## config.mk

```make
export PLATFORM = asap7
export DESIGN_NAME = mux_rr_nto1
export DESIGN_NICKNAME = d
export VERILOG_FILES = /design/src/rtl/mux_rr_nto1.sv
export SDC_FILE = /design/constraint.sdc
export NUM_CORES = 1
export LEC_CHECK = 0
export BUFFER_PORTS_ARGS = -buffer_cell BUFx2_ASAP7_75t_R
export CORE_MARGIN = 1.5
export CORE_UTILIZATION = 37
export CORNER = BC
export CTS_BUF_LIST = BUFx4_ASAP7_75t_R
export CTS_CLUSTER_DIAMETER = 25
export DETAILED_ROUTE_END_ITERATION = 10
export SLEW_MARGIN = 20
export SYNTH_ARGS = -nofsm -noshare
export SYNTH_HDL_FRONTEND = slang
export SYNTH_SLANG_ARGS = --single-unit
```

## constraint.sdc

```tcl
# times in ps, capacitances in fF
create_clock -name clk -period 500 [get_ports clk]
set_input_delay 100 -clock clk [delete_from_list [all_inputs] [get_ports clk]]
set_output_delay 100 -clock clk [all_outputs]
set_load 5 [all_outputs]
```

## src/rtl/mux_rr_nto1.sv

```systemverilog
// mux_rr_nto1: N-to-1 registered stream multiplexer.
// Selection is either by a fixed `sel` index or by round-robin arbitration
// over all valid channels. A single output register gives one-cycle latency
// and sustains one word per cycle when downstream keeps out_ready high.
module mux_rr_nto1 #(
  parameter int WIDTH    = 8,
  parameter int CHANNELS = 4,
  localparam int SEL_W   = $clog2(CHANNELS)
) (
  input  logic                      clk,
  input  logic                      rst,
  input  logic [CHANNELS*WIDTH-1:0] in_data,
  input  logic [CHANNELS-1:0]       in_valid,
  output logic [CHANNELS-1:0]       in_ready,
  input  logic                      mode,
  input  logic [SEL_W-1:0]          sel,
  output logic [WIDTH-1:0]          out_data,
  output logic [SEL_W-1:0]          out_chan,
  output logic                      out_valid,
  input  logic                      out_ready
);

  logic [WIDTH-1:0] out_data_r;
  logic [SEL_W-1:0] out_chan_r;
  logic             out_valid_r;
  logic [SEL_W-1:0] rr_ptr_r;

  logic             load_en_s;
  logic             found_s;
  logic [SEL_W-1:0] gnt_idx_s;
  logic             xfer_s;
  logic [WIDTH-1:0] gnt_data_s;
  logic [SEL_W-1:0] rr_next_s;
  int               cand_s;

  // Pick the granted channel: fixed index in mode 0, rotating priority from rr_ptr in mode 1.
  always_comb begin
    found_s   = 1'b0;
    gnt_idx_s = {SEL_W{1'b0}};
    cand_s    = 0;
    if (mode == 1'b0) begin
      // Out-of-range sel (non-power-of-2 channel count) grants nobody.
      if (int'(sel) < CHANNELS) begin
        found_s   = in_valid[sel];
        gnt_idx_s = sel;
      end else begin
        found_s   = 1'b0;
        gnt_idx_s = {SEL_W{1'b0}};
      end
    end else begin
      // Walk offsets from furthest to nearest so the nearest valid channel wins.
      for (int k = CHANNELS - 1; k >= 0; k--) begin
        cand_s    = int'(rr_ptr_r) + k;
        cand_s    = (cand_s >= CHANNELS) ? (cand_s - CHANNELS) : cand_s;
        gnt_idx_s = in_valid[cand_s] ? SEL_W'(cand_s) : gnt_idx_s;
        found_s   = found_s | in_valid[cand_s];
      end
    end
  end

  // Handshake qualification, per-channel ready, data selection and next pointer.
  always_comb begin
    load_en_s  = ~out_valid_r | out_ready;
    xfer_s     = load_en_s & found_s & ~rst;
    in_ready   = {CHANNELS{1'b0}};
    for (int i = 0; i < CHANNELS; i++) begin
      in_ready[i] = xfer_s & (int'(gnt_idx_s) == i);
    end
    gnt_data_s = in_data[int'(gnt_idx_s)*WIDTH +: WIDTH];
    rr_next_s  = (gnt_idx_s == SEL_W'(CHANNELS - 1)) ? {SEL_W{1'b0}}
                                                       : (gnt_idx_s + SEL_W'(1));
  end

  // Output register and round-robin pointer; a load may replace a word being drained.
  always_ff @(posedge clk or posedge rst) begin
    if (rst) begin
      out_data_r  <= {WIDTH{1'b0}};
      out_chan_r  <= {SEL_W{1'b0}};
      out_valid_r <= 1'b0;
      rr_ptr_r    <= {SEL_W{1'b0}};
    end else if (xfer_s) begin
      out_data_r  <= gnt_data_s;
      out_chan_r  <= gnt_idx_s;
      out_valid_r <= 1'b1;
      rr_ptr_r    <= mode ? rr_next_s : rr_ptr_r;
    end else if (out_valid_r && out_ready) begin
      out_valid_r <= 1'b0;
    end else begin
      out_valid_r <= out_valid_r;
    end
  end

  assign out_data  = out_data_r;
  assign out_chan  = out_chan_r;
  assign out_valid = out_valid_r;

endmodule
```

# Word level (Yosys, flattened, before mapping)
# Index checks and enable logic that the tools add are counted.
[classes]
n_addsub = 8
order_cmp = 9
n_eq_ne = 4
n_shift = 1
mux = 27
n_bitwise = 12
n_reduce_logical = 4
[ops]
columns = ["op", "count"]
rows = [
  ["$lt 32x4->1 const B", 4],
  ["$mux 32", 4],
  ["$shiftx 32x6->8", 1],
  ["$mux 1", 12],
  ["$mux 2", 6],
  ["$sub 3x3->4 const B", 3],
  ["$bmux 1 s2", 5],
  ["$ge 3x3->1 const B", 3],
  ["$add 2x2->3 const B", 2],
  ["$and 1x1->1", 6],
  ["$eq 2x2->1 const B", 3],
  ["$or 1x1->1", 4],
  ["$sub 2x3->4 const B", 1],
  ["$add 2x1->3 const B", 1],
  ["$ge 2x3->1 const B", 1],
  ["$lt 2x3->1 const B", 1],
  ["$add 2x1->2 const B", 1],
  ["$eq 2x1->1 const B", 1],
  ["$logic_not 2->1", 1],
  ["$not 1->1", 2],
  ["$reduce_and 2->1", 1],
  ["$reduce_bool 2->1", 1],
  ["$logic_and 1x1->1", 1],
]
[totals]
regBits = 13
input_bits = 42
word_cells = 69

# Longest topological paths before layout
# Gate-level depths: netlist of run 1.
[logic_depth]
ltp_word = 13
depth_mapped = 7
depth_no_buf = 6

# Worst setup path before layout of run 1
# Ideal clock, no wire load.
[synth_timing]
path_kind = "input to output"
startpoint = "in rst"
endpoint = "out in_ready[0]"
t_arrival_ps = 250.0
required_ps = 400.0
path_slack_ps = 150.0
path_stages = 6
path_cell_list = "INVx1 -> OA211x2 -> BUFx6f -> NAND3x1 -> OR2x2 -> NOR2x1"
[synth_via]
elab_chain_len = 3
[synth_rtl]
columns = ["element", "line_no", "text"]
rows = [
  ["start: declaration", "11", "input logic rst,"],
  ["$not 1->1", "64", "xfer_s = load_en_s & found_s & ~rst;"],
  ["$and 1x1->1", "64", ""],
  ["$and 1x1->1", "67", "in_ready[i] = xfer_s & (int'(gnt_idx_s) == i);"],
  ["end: declaration", "14", "output logic [CHANNELS-1:0] in_ready,"],
]
# No other way between the ends.

# Final worst setup path of run 1
[layout_timing]
startpoint = "in rst"
endpoint = "out in_ready[3]"
# The elaborated chain is that of the path after synthesis.

==> results.sh, run 1 <==
export IMPL_numCtsBuffers=3
export IMPL_post_dp_hpwl_um=380
export IMPL_r2r_cells=6
export IMPL_seq_area_frac_synth_pct=29.2
export IMPL_status="finished clean"
export IMPL_fill_cells=267
export IMPL_r2r_start="rr_ptr_r[1]"
export IMPL_swShare_pct=38.4
export IMPL_clock_root_buffer="BUFx4"
export IMPL_grt_max_degree=17
export IMPL_drc=0
export IMPL_num_io_pins=57
export IMPL_ant_nets=0
export IMPL_die_x_um=9.76
export IMPL_syn_inst=138
export IMPL_ctsHoldBuffers=0
export IMPL_setup_slack_ps=109
export IMPL_period_minus_slack_ps=391
export IMPL_power_switching_mw=0.0783
export IMPL_p_leak_nw=12.2
export IMPL_nNetsFinal=249
export IMPL_maxClockFrequency_ghz=2.56
export IMPL_die_height_um=9.76
export IMPL_m3_wirelength_um=198
export IMPL_cts_tree="built"
export IMPL_p_seq_share_pct=29.0
export IMPL_min_path_type="reg -> reg"
export IMPL_slew_limit_headroom_pct=73.1
export IMPL_syn_area_per_cell_um2=0.122
export IMPL_start_util_pct=38.9
export IMPL_cts_setup_buffers=0
export IMPL_port_buffers=56
export IMPL_drive_gt1_share_pct=52.4
export IMPL_report_final_slew_viol_count=0
export IMPL_min_from="out_data[4]"
export IMPL_via_per_inst=6.12
export IMPL_critPathLaunchType="primary input"
export IMPL_min_path_cells=2
export IMPL_powerDensity_mw_per_mm2=8940
export IMPL_grt_pass1_vias=1488
export IMPL_critPathRequiredTime_ps=400
export IMPL_synth_ff_latch_count=13
export IMPL_cts_resized_gates=0
export IMPL_routed_via_count=1555
export IMPL_clk_latency_ps=36
export IMPL_power_share_clock_pct=15.4
export IMPL_clockBufferDepth=2
export IMPL_synth_cell_types=31
export IMPL_final_period_utilization_pct=78.1
export IMPL_setup_violations=0
export IMPL_yosysMostFrequentCell="INVx1"
export IMPL_avgRoutedWirePerCell_um=1.78
export IMPL_die_area_um2=95.2
export IMPL_rsz0062_at_grt="no"
export IMPL_place_gp_congestion=0.503
export IMPL_grt_pass1_wl_um=713
export IMPL_worstMarginPinSlew_ps=86.2
export IMPL_totalWireLength_um=452
export IMPL_max_vdd_ir_drop_v=0.00138
export IMPL_track_usage_pct=5.73
export IMPL_drt_iter0_drc=18
export IMPL_crit_fanout=14
export IMPL_synth_commonest_cells="INVx1 (19), AO21x1 (17), DFFASRHQNx1 (13), OA21x2 (13)"
export IMPL_whs_endpoint="out_data[4]"
export IMPL_cts_num_sinks=13
export IMPL_grt_overflow=0
export IMPL_drv_cap=0
export IMPL_synthArstFlopShare_pct=100
export IMPL_r2r_setup_slack_ps=264
export IMPL_comb_power_share_pct=55.6
export IMPL_synth_top_area_cell="DFFASRHQNx1"
export IMPL_dp_worst_setup_slack_ps=108
export IMPL_synth_top_area_share_pct=29.2
export IMPL_area_growth_pct=34.9
export IMPL_htree_levels=1
export IMPL_critPathKind="in -> out"
export IMPL_cp_arrival_ps=291
export IMPL_dr_pass1_iters=4
export IMPL_intPower_mw=0.125
export IMPL_syn_cell_area_um2=16.9
export IMPL_dr_wl_m4_um=40
export IMPL_clock_skew_ps=0.942
export IMPL_rr_endpoint="out_data[0]"
export IMPL_wl_m2_um=177
export IMPL_rows=24
export IMPL_clk_pin_slew_ps=13
export IMPL_hold_viol_final=0
export IMPL_synthTopCellsByArea="DFFASRHQNx1 (29%), AO21x1 (8.8%), OA21x2 (7.9%)"
export IMPL_synth_flop_cell="DFFASRHQNx1"
export IMPL_n_antenna_cell=0
export IMPL_setup_tns_ps=0
export IMPL_yosysWarnings=1
export IMPL_cp_end_kind="primary output"
export IMPL_design_core_area_um2=43.4
## cell type report
type / count / area (µm²) / share of cell area, %
repair buffers: 56 / 4.08 / 17.9
tie cells: 13 / 0.569 / 2.50
clock buffers: 4 / 0.408 / 1.79
multi-input cells: 100 / 10.5 / 46.1
flip-flops and latches: 13 / 4.93 / 21.6
well taps: 48 / 1.40 / 6.14
inverters: 20 / 0.904 / 3.97
## how the worst max path moves through the flow
| stage | from | endpoint | slack [ps] | cells past startpoint |
|---|---|---|---|---|
| 6_report | rst | in_ready[3] | 109 | 7 |
| 3_3_place_gp | rst | in_ready[3] | 112 | 7 |
| 4_1_cts | rst | in_ready[3] | 107 | 7 |
| 2_1_floorplan | rst | in_ready[0] | 150 | 6 |
| 5_1_grt | rst | in_ready[3] | 99 | 7 |
| 3_5_place_dp | rst | in_ready[3] | 108 | 7 |
## placed cells by master (no fill, tap or decap), types with 3 or more instances in the layout
cell type,count
NAND2x1,5
AND2x2,6
DFFASRHQNx1,13
OA211x2,5
INVx1,19
OA22x2,5
AND3x1,9
TIEHIx1,13
AO221x1,5
AO21x1,17
NOR2x1,6
BUFx2,56
OR3x1,3
BUFx4,4
OR2x2,9
OA21x2,13
## power by group through the flow
stage               combinational [mW]  clock [mW]  sequential (mW)
floorplan                       0.0898           0           0.0591
global placement                 0.114           0           0.0600
detailed placement               0.114           0           0.0598
CTS                              0.114      0.0320           0.0591
global route                     0.118      0.0329           0.0598
finish                           0.113      0.0314           0.0591
## cell families after synthesis
logic type	Yosys count	share of synthesized area (%)
and+or+nand+nor	49	27.3
xor gates and xnor gates	1	0.949
AOI/OAI and AO/OA	50	33.9
DFF	13	29.2
buffers and inverters	24	8.46
other	1	0.259
## per-layer routing
metal	vias up	GRT usage [%]	part of all wire, %
M2	801	12.3	39
M6	0	0	0
M4	34	1.68	8.8
M3	104	10.6	44
M7	-	0	0
M1	616	-	-
M5	0	3.34	8.2
## sequential cells by signal, summed over array words and instances (netlist names)
| signal | cells |
|---|---|
| rr_ptr_r | 2 |
| out_chan | 2 |
| out_data | 8 |
| out_valid | 1 |
## stage by stage
step	instance area [µm²]	total power [mW]	util (%)	instances	hold WS, ps
3_5_place_dp	22.4	0.174	51.6	250	49.0
2_1_floorplan	17.4	0.149	-	150	49.6
4_1_cts	22.8	0.205	52.5	254	49.2
6_report	22.8	0.204	52.5	254	49.0
3_3_place_gp	22.4	0.174	51.6	250	48.6
5_1_grt	22.8	0.211	52.5	254	50.6
## critical path: stages
cell and delay [ps]:
BUFx2 10, INVx1 32, OA211x2 55, OA221x2 35
OAI21x1 18, NOR2x1 13, BUFx2 21
Note: power is estimated with default switching activity, not from simulation.
==> inputs of run 2 (changes only) <==
- ABC_AREA: not set -> 1
- clock period: 500 -> 380 ps (I/O delays scaled with it)
==> run 2 against run 1 <==
Via count is 13% higher. Synthesized area is 36% higher. Global-route usage is 0.72 points lower. Sequential power is 65% higher. Total power grew to 2.7 times the previous value. Clock skew is 0.40 ps higher. Critical path type is now reg -> out. Critical endpoint is now in_ready[0]. Largest cell class unchanged.
==> results.sh, run 2 <==
export IMPL_drive_gt1_share_pct=38.7
export IMPL_cts_num_sinks=13
export IMPL_cts_setup_buffers=0
export IMPL_slew_limit_headroom_pct=78.4
export IMPL_maxClockFrequency_ghz=2.73
export IMPL_grt_pass1_wl_um=783
export IMPL_use_m3_pct=8.44
export IMPL_clockBufferDepth=2
export IMPL_drv_cap=0
export IMPL_clk_pin_slew_ps=13
export IMPL_cts_tree="built"
export IMPL_design_core_area_um2=59.2
export IMPL_via_per_inst=5.39
export IMPL_synth_commonest_cells="INVx1 (29), NAND2x1 (28), AOI21x1 (25)"
export IMPL_synthArstFlopShare_pct=100
export IMPL_final_period_utilization_pct=96.4
export IMPL_critPathRequiredTime_ps=304
export IMPL_syn_cell_area_um2=22.9
export IMPL_grt_max_degree=14
export IMPL_cts_resized_gates=0
export IMPL_drt_iter0_drc=23
export IMPL_htree_levels=1
export IMPL_place_gp_congestion=0.512
export IMPL_die_area_um2=118
export IMPL_critPathKind="reg -> out"
export IMPL_totalWireLength_um=472
export IMPL_post_dp_hpwl_um=411
export IMPL_die_x_um=10.9
export IMPL_cp_end_kind="primary output"
export IMPL_cp_slowest_cell="DFFASRHQNx1"
export IMPL_worstPathCellList="XNOR2x2, OAI21x1, INVx1, NOR2x1, INVx1, AO21x1, AO21x1, BUFx3, AND3x1, BUFx2"
export IMPL_port_buffers=56
export IMPL_synth_top_area_cell="DFFASRHQNx1"
export IMPL_status="finished clean"
export IMPL_yosysWarnings=1
export IMPL_startpoint="rr_ptr_r[1]"
export IMPL_r2r_start="rr_ptr_r[0]"
export IMPL_syn_inst=196
export IMPL_rsz0062_at_grt="no"
export IMPL_numCtsBuffers=3
export IMPL_n_antenna_cell=0
export IMPL_powerDensity_mw_per_mm2=18800
export IMPL_routed_via_count=1752
export IMPL_path_delay_family="flip-flops"
export IMPL_crit_buf_inv=4
export IMPL_area_growth_pct=26.6
export IMPL_clock_skew_ps=1.34
export IMPL_setup_violations=0
export IMPL_final_cell_mix="BUFx2 (56), INVx1 (29), NAND2x1 (28), AOI21x1 (25), NOR2x1 (23)"
export IMPL_critPathLaunchType="flip-flop"
export IMPL_syn_area_per_cell_um2=0.117
export IMPL_grt_overflow=0
export IMPL_crit_fanout=7
export IMPL_p_leak_nw=15.5
export IMPL_synth_flop_cell="DFFASRHQNx1"
export IMPL_num_io_pins=57
export IMPL_grtUsagem2_pct=11.2
export IMPL_report_final_slew_viol_count=0
export IMPL_min_from="out_valid"
export IMPL_gr_usage_m4_pct=2.29
export IMPL_hold_viol_final=0
export IMPL_nNetsFinal=312
export IMPL_yosysMostFrequentCell="INVx1"
export IMPL_top_usage_layer="M2"
export IMPL_ctsHoldBuffers=0
export IMPL_synthTopCellsByArea="DFFASRHQNx1 (21%), AOI21x1 (13%), NAND2x1 (11%)"
export IMPL_largest_register_ffs=8
export IMPL_rows=28
export IMPL_drc=0
export IMPL_synth_top_area_share_pct=21.5
export IMPL_ant_nets=0
export IMPL_cp_arrival_ps=291
export IMPL_max_vdd_ir_drop_v=0.00373
export IMPL_period_minus_slack_ps=367
export IMPL_avgRoutedWirePerCell_um=1.45
export IMPL_min_path_type="reg -> reg"
export IMPL_clk_latency_ps=36
export IMPL_dr_pass1_iters=2
export IMPL_fin_hold_ws_ps=40.9
export IMPL_synth_cell_types=26
export IMPL_clock_root_buffer="BUFx4"
export IMPL_synth_ff_latch_count=13
export IMPL_seq_area_frac_synth_pct=21.5
export IMPL_die_height_um=10.9
export IMPL_track_usage_pct=5.01
export IMPL_grt_pass1_vias=1737
export IMPL_finalPower_mw=0.544
export IMPL_mostFrequentLayoutCell="BUFx2"
export IMPL_start_util_pct=38.7
export IMPL_slowest_delay_ps=69
export IMPL_worstMarginPinSlew_ps=69.1
export IMPL_setup_tns_ps=0
[run 2: changes by cell type after synthesis, sizes merged, moves of 4 or more]
cell	delta
OA21	-10
NOR2	+19
OAI21	+12
NAND2	+38
AO21	-6
AND3	-8
AOI21	+25
OA22	-5
INV	+13
OR2	-9
BUF	+4
AO221	-5
OA211	-4
[run 2: cell families after synthesis]
group                  synth area share, %
AND/OR/NAND/NOR                       38.9
AO/OA/AOI/OAI                         25.4
other                                0.191
flip-flops                            21.5
XOR/XNOR                              1.46
buffers and inverters                 12.6
[run 2: final timing paths]
kind	to	slack, ps	cells past startpoint
min in group asynchronous	rr_ptr_r[1]	59	3
setup / recovery	in_ready[0]	13	10
max in group asynchronous	out_data[2]	308	3
setup reg to reg	out_data[0]	95	15
hold reg to reg	out_valid	41	1
hold / removal	out_valid	41	1
[run 2: cell type report]
class	instances	area, µm²
repair buffers	65	4.87
tie cells	13	0.569
well taps	56	1.63
flip-flops and latches	13	4.93
fillers	340	30.2
clock buffers	4	0.408
inverters	33	1.55
multi-input cells	141	15.1
[run 2: per-layer routing]
metal  share of wire (%)  vias up  wire, µm
M5                   7.6        0        36
M6                     0        0         0
M7                     0        -         0
M3                    41      107       192
M1                     -      742         -
M2                    40      875       191
M4                    11       28        51
[run 2: stage by stage]
stage          utilization, %  worst slack [ps]  cells  instance area, µm²
2_1_floorplan               -              63.1    208                23.5
3_3_place_gp             48.3              38.5    321                28.6
3_5_place_dp             48.3              36.3    321                28.6
4_1_cts                  49.0              12.9    325                29.0
5_1_grt                  49.0              4.88    325                29.0
6_report                 49.0              13.5    325                29.0
[run 2: power by group]
group / switching, mW / internal [mW] / total, mW
clock network: 0.0175 / 0.0250 / 0.0425
logic: 0.256 / 0.148 / 0.404
registers: 0.0166 / 0.0812 / 0.0978
total: 0.290 / 0.255 / 0.544
==> inputs of run 3 (changes only) <==
- GPL_TIMING_DRIVEN: not set -> 0
==> run 3 against run 2 <==
Sequential power is 5.9% lower. Final area is 3.0% higher. Register-to-register slack better by 12 ps. Flip-flop and latch count stayed put. Routed wire length is 2.3% higher. Core utilization is 1.5 points higher. Via count is 0.51% lower. Maximum frequency is 0.69% higher.
==> results.sh, run 3 (synthesis results as in run 2) <==
export IMPL_status="finished clean"
export IMPL_die_height_um=10.9
export IMPL_nNetsFinal=314
export IMPL_post_dp_hpwl_um=421
export IMPL_cts_tree="built"
export IMPL_port_buffers=56
export IMPL_clock_skew_ps=1.90
export IMPL_hold_viol_final=0
export IMPL_crit_fanout=10
export IMPL_start_util_pct=38.7
export IMPL_clockBufferDepth=2
export IMPL_n_antenna_cell=0
export IMPL_report_final_slew_viol_count=0
export IMPL_die_area_um2=118
export IMPL_setup_tns_ps=0
export IMPL_cts_resized_gates=0
export IMPL_drv_cap=0
export IMPL_drc=0
export IMPL_drt_iter0_drc=44
export IMPL_avgRoutedWirePerCell_um=1.48
export IMPL_grt_pass1_wl_um=813
export IMPL_critPathLaunchType="flip-flop"
export IMPL_rsz0062_at_grt="no"
export IMPL_htree_levels=1
export IMPL_max_vdd_ir_drop_v=0.00393
export IMPL_slew_limit_headroom_pct=73.1
export IMPL_track_usage_pct=5.22
export IMPL_dr_pass1_iters=2
export IMPL_grt_pass1_vias=1753
export IMPL_clk_pin_slew_ps=13
export IMPL_area_growth_pct=30.4
export IMPL_via_per_inst=5.33
export IMPL_p_leak_nw=16.4
export IMPL_period_minus_slack_ps=364
export IMPL_grt_overflow=0
export IMPL_cp_arrival_ps=288
export IMPL_grt_max_degree=15
export IMPL_place_gp_congestion=0.537
export IMPL_fin_hold_ws_ps=40.4
export IMPL_clk_latency_ps=37
export IMPL_maxClockFrequency_ghz=2.75
export IMPL_final_period_utilization_pct=95.8
export IMPL_totalWireLength_um=483
export IMPL_routed_via_count=1743
export IMPL_cp_end_kind="primary output"
export IMPL_design_core_area_um2=59.2
export IMPL_min_path_type="reg -> reg"
export IMPL_post_route_util_pct=50.5
export IMPL_powerDensity_mw_per_mm2=19300
export IMPL_rows=28
export IMPL_drive_gt1_share_pct=39.1
export IMPL_cts_num_sinks=13
export IMPL_critPathRequiredTime_ps=304
export IMPL_critPathKind="reg -> out"
export IMPL_num_io_pins=57
export IMPL_ctsHoldBuffers=0
export IMPL_numCtsBuffers=3
export IMPL_worstMarginPinSlew_ps=86.2
export IMPL_largest_register_ffs=8
export IMPL_final_cell_mix="BUFx2 (56), INVx1 (29), NAND2x1 (28), AOI21x1 (25), NOR2x1 (23)"
export IMPL_clock_root_buffer="BUFx4"
export IMPL_die_x_um=10.9
export IMPL_mostFrequentLayoutCell="BUFx2"
export IMPL_setup_violations=0
export IMPL_ant_nets=0
==> run 3: worst paths after layout <==
check / startpoint / endpoint / slack, ps / depth (start not counted)
setup reg to reg: rr_ptr_r[0] / out_data[3] / 107 / 15
setup / recovery: rr_ptr_r[0] / in_ready[2] / 16 / 13
max in group asynchronous: rst / out_data[2] / 307 / 2
hold reg to reg: out_valid / out_valid / 40 / 1
hold / removal: out_valid / out_valid / 40 / 1
min in group asynchronous: rst / out_data[6] / 56 / 2
==> run 3: repair_timing <==
action	CTS	global route
setup buffers	1	2
setup endpoints to repair	1	2
pin swaps	0	2
==> run 3: report_power, final <==
group	switching, mW	internal, mW
Combinational	0.268	0.176
Clock	0.0171	0.0250
Sequential	0.0108	0.0812
Total	0.296	0.282
==> run 3: layout make-up <==
cell class / count / area [µm²]
Fill cell: 359 / 29.3
Multi-Input combinational cell: 141 / 15.1
Sequential cell: 13 / 4.93
Timing Repair Buffer: 59 / 4.40
Tap cell: 56 / 1.63
Inverter: 33 / 1.55
Buffer: 8 / 1.34
Tie cell: 13 / 0.569
Clock buffer: 4 / 0.408
==> run 3: layer usage <==
layer  GRT usage (%)  routed length [µm]  vias to the layer above
M3              9.28                 205                       90
M2              11.5                 200                      881
M1                 -                   -                      746
M4              2.26                  45                       26
M5              2.57                  32                        0
M7                 0                   0                        -
M6                 0                   0                        0
==> run 3: metrics by stage <==
stage               area (µm²)  std cells  power [mW]  worst slack (ps)
CTS                       29.7        325       0.579              9.80
detailed placement        29.2        320       0.532              24.5
finish                    29.9        327       0.578              16.0
global route              29.9        327       0.604              5.39
global placement          29.2        320       0.531              25.4
floorplan                 23.5        208       0.469              63.1
==> run 3: worst max-delay path: stages (launching register included) <==
cell	delay, ps
DFFASRHQNx1	43
BUFx6f	17
BUFx12f	15
XOR2x1	22
OAI21x1	20
NAND2x2	16
NOR2x1	10
NAND2x1	10
AOI21x1	9
OAI21x1	15
BUFx6f	19
NOR2x1	12
AND2x2	18
BUFx2	19
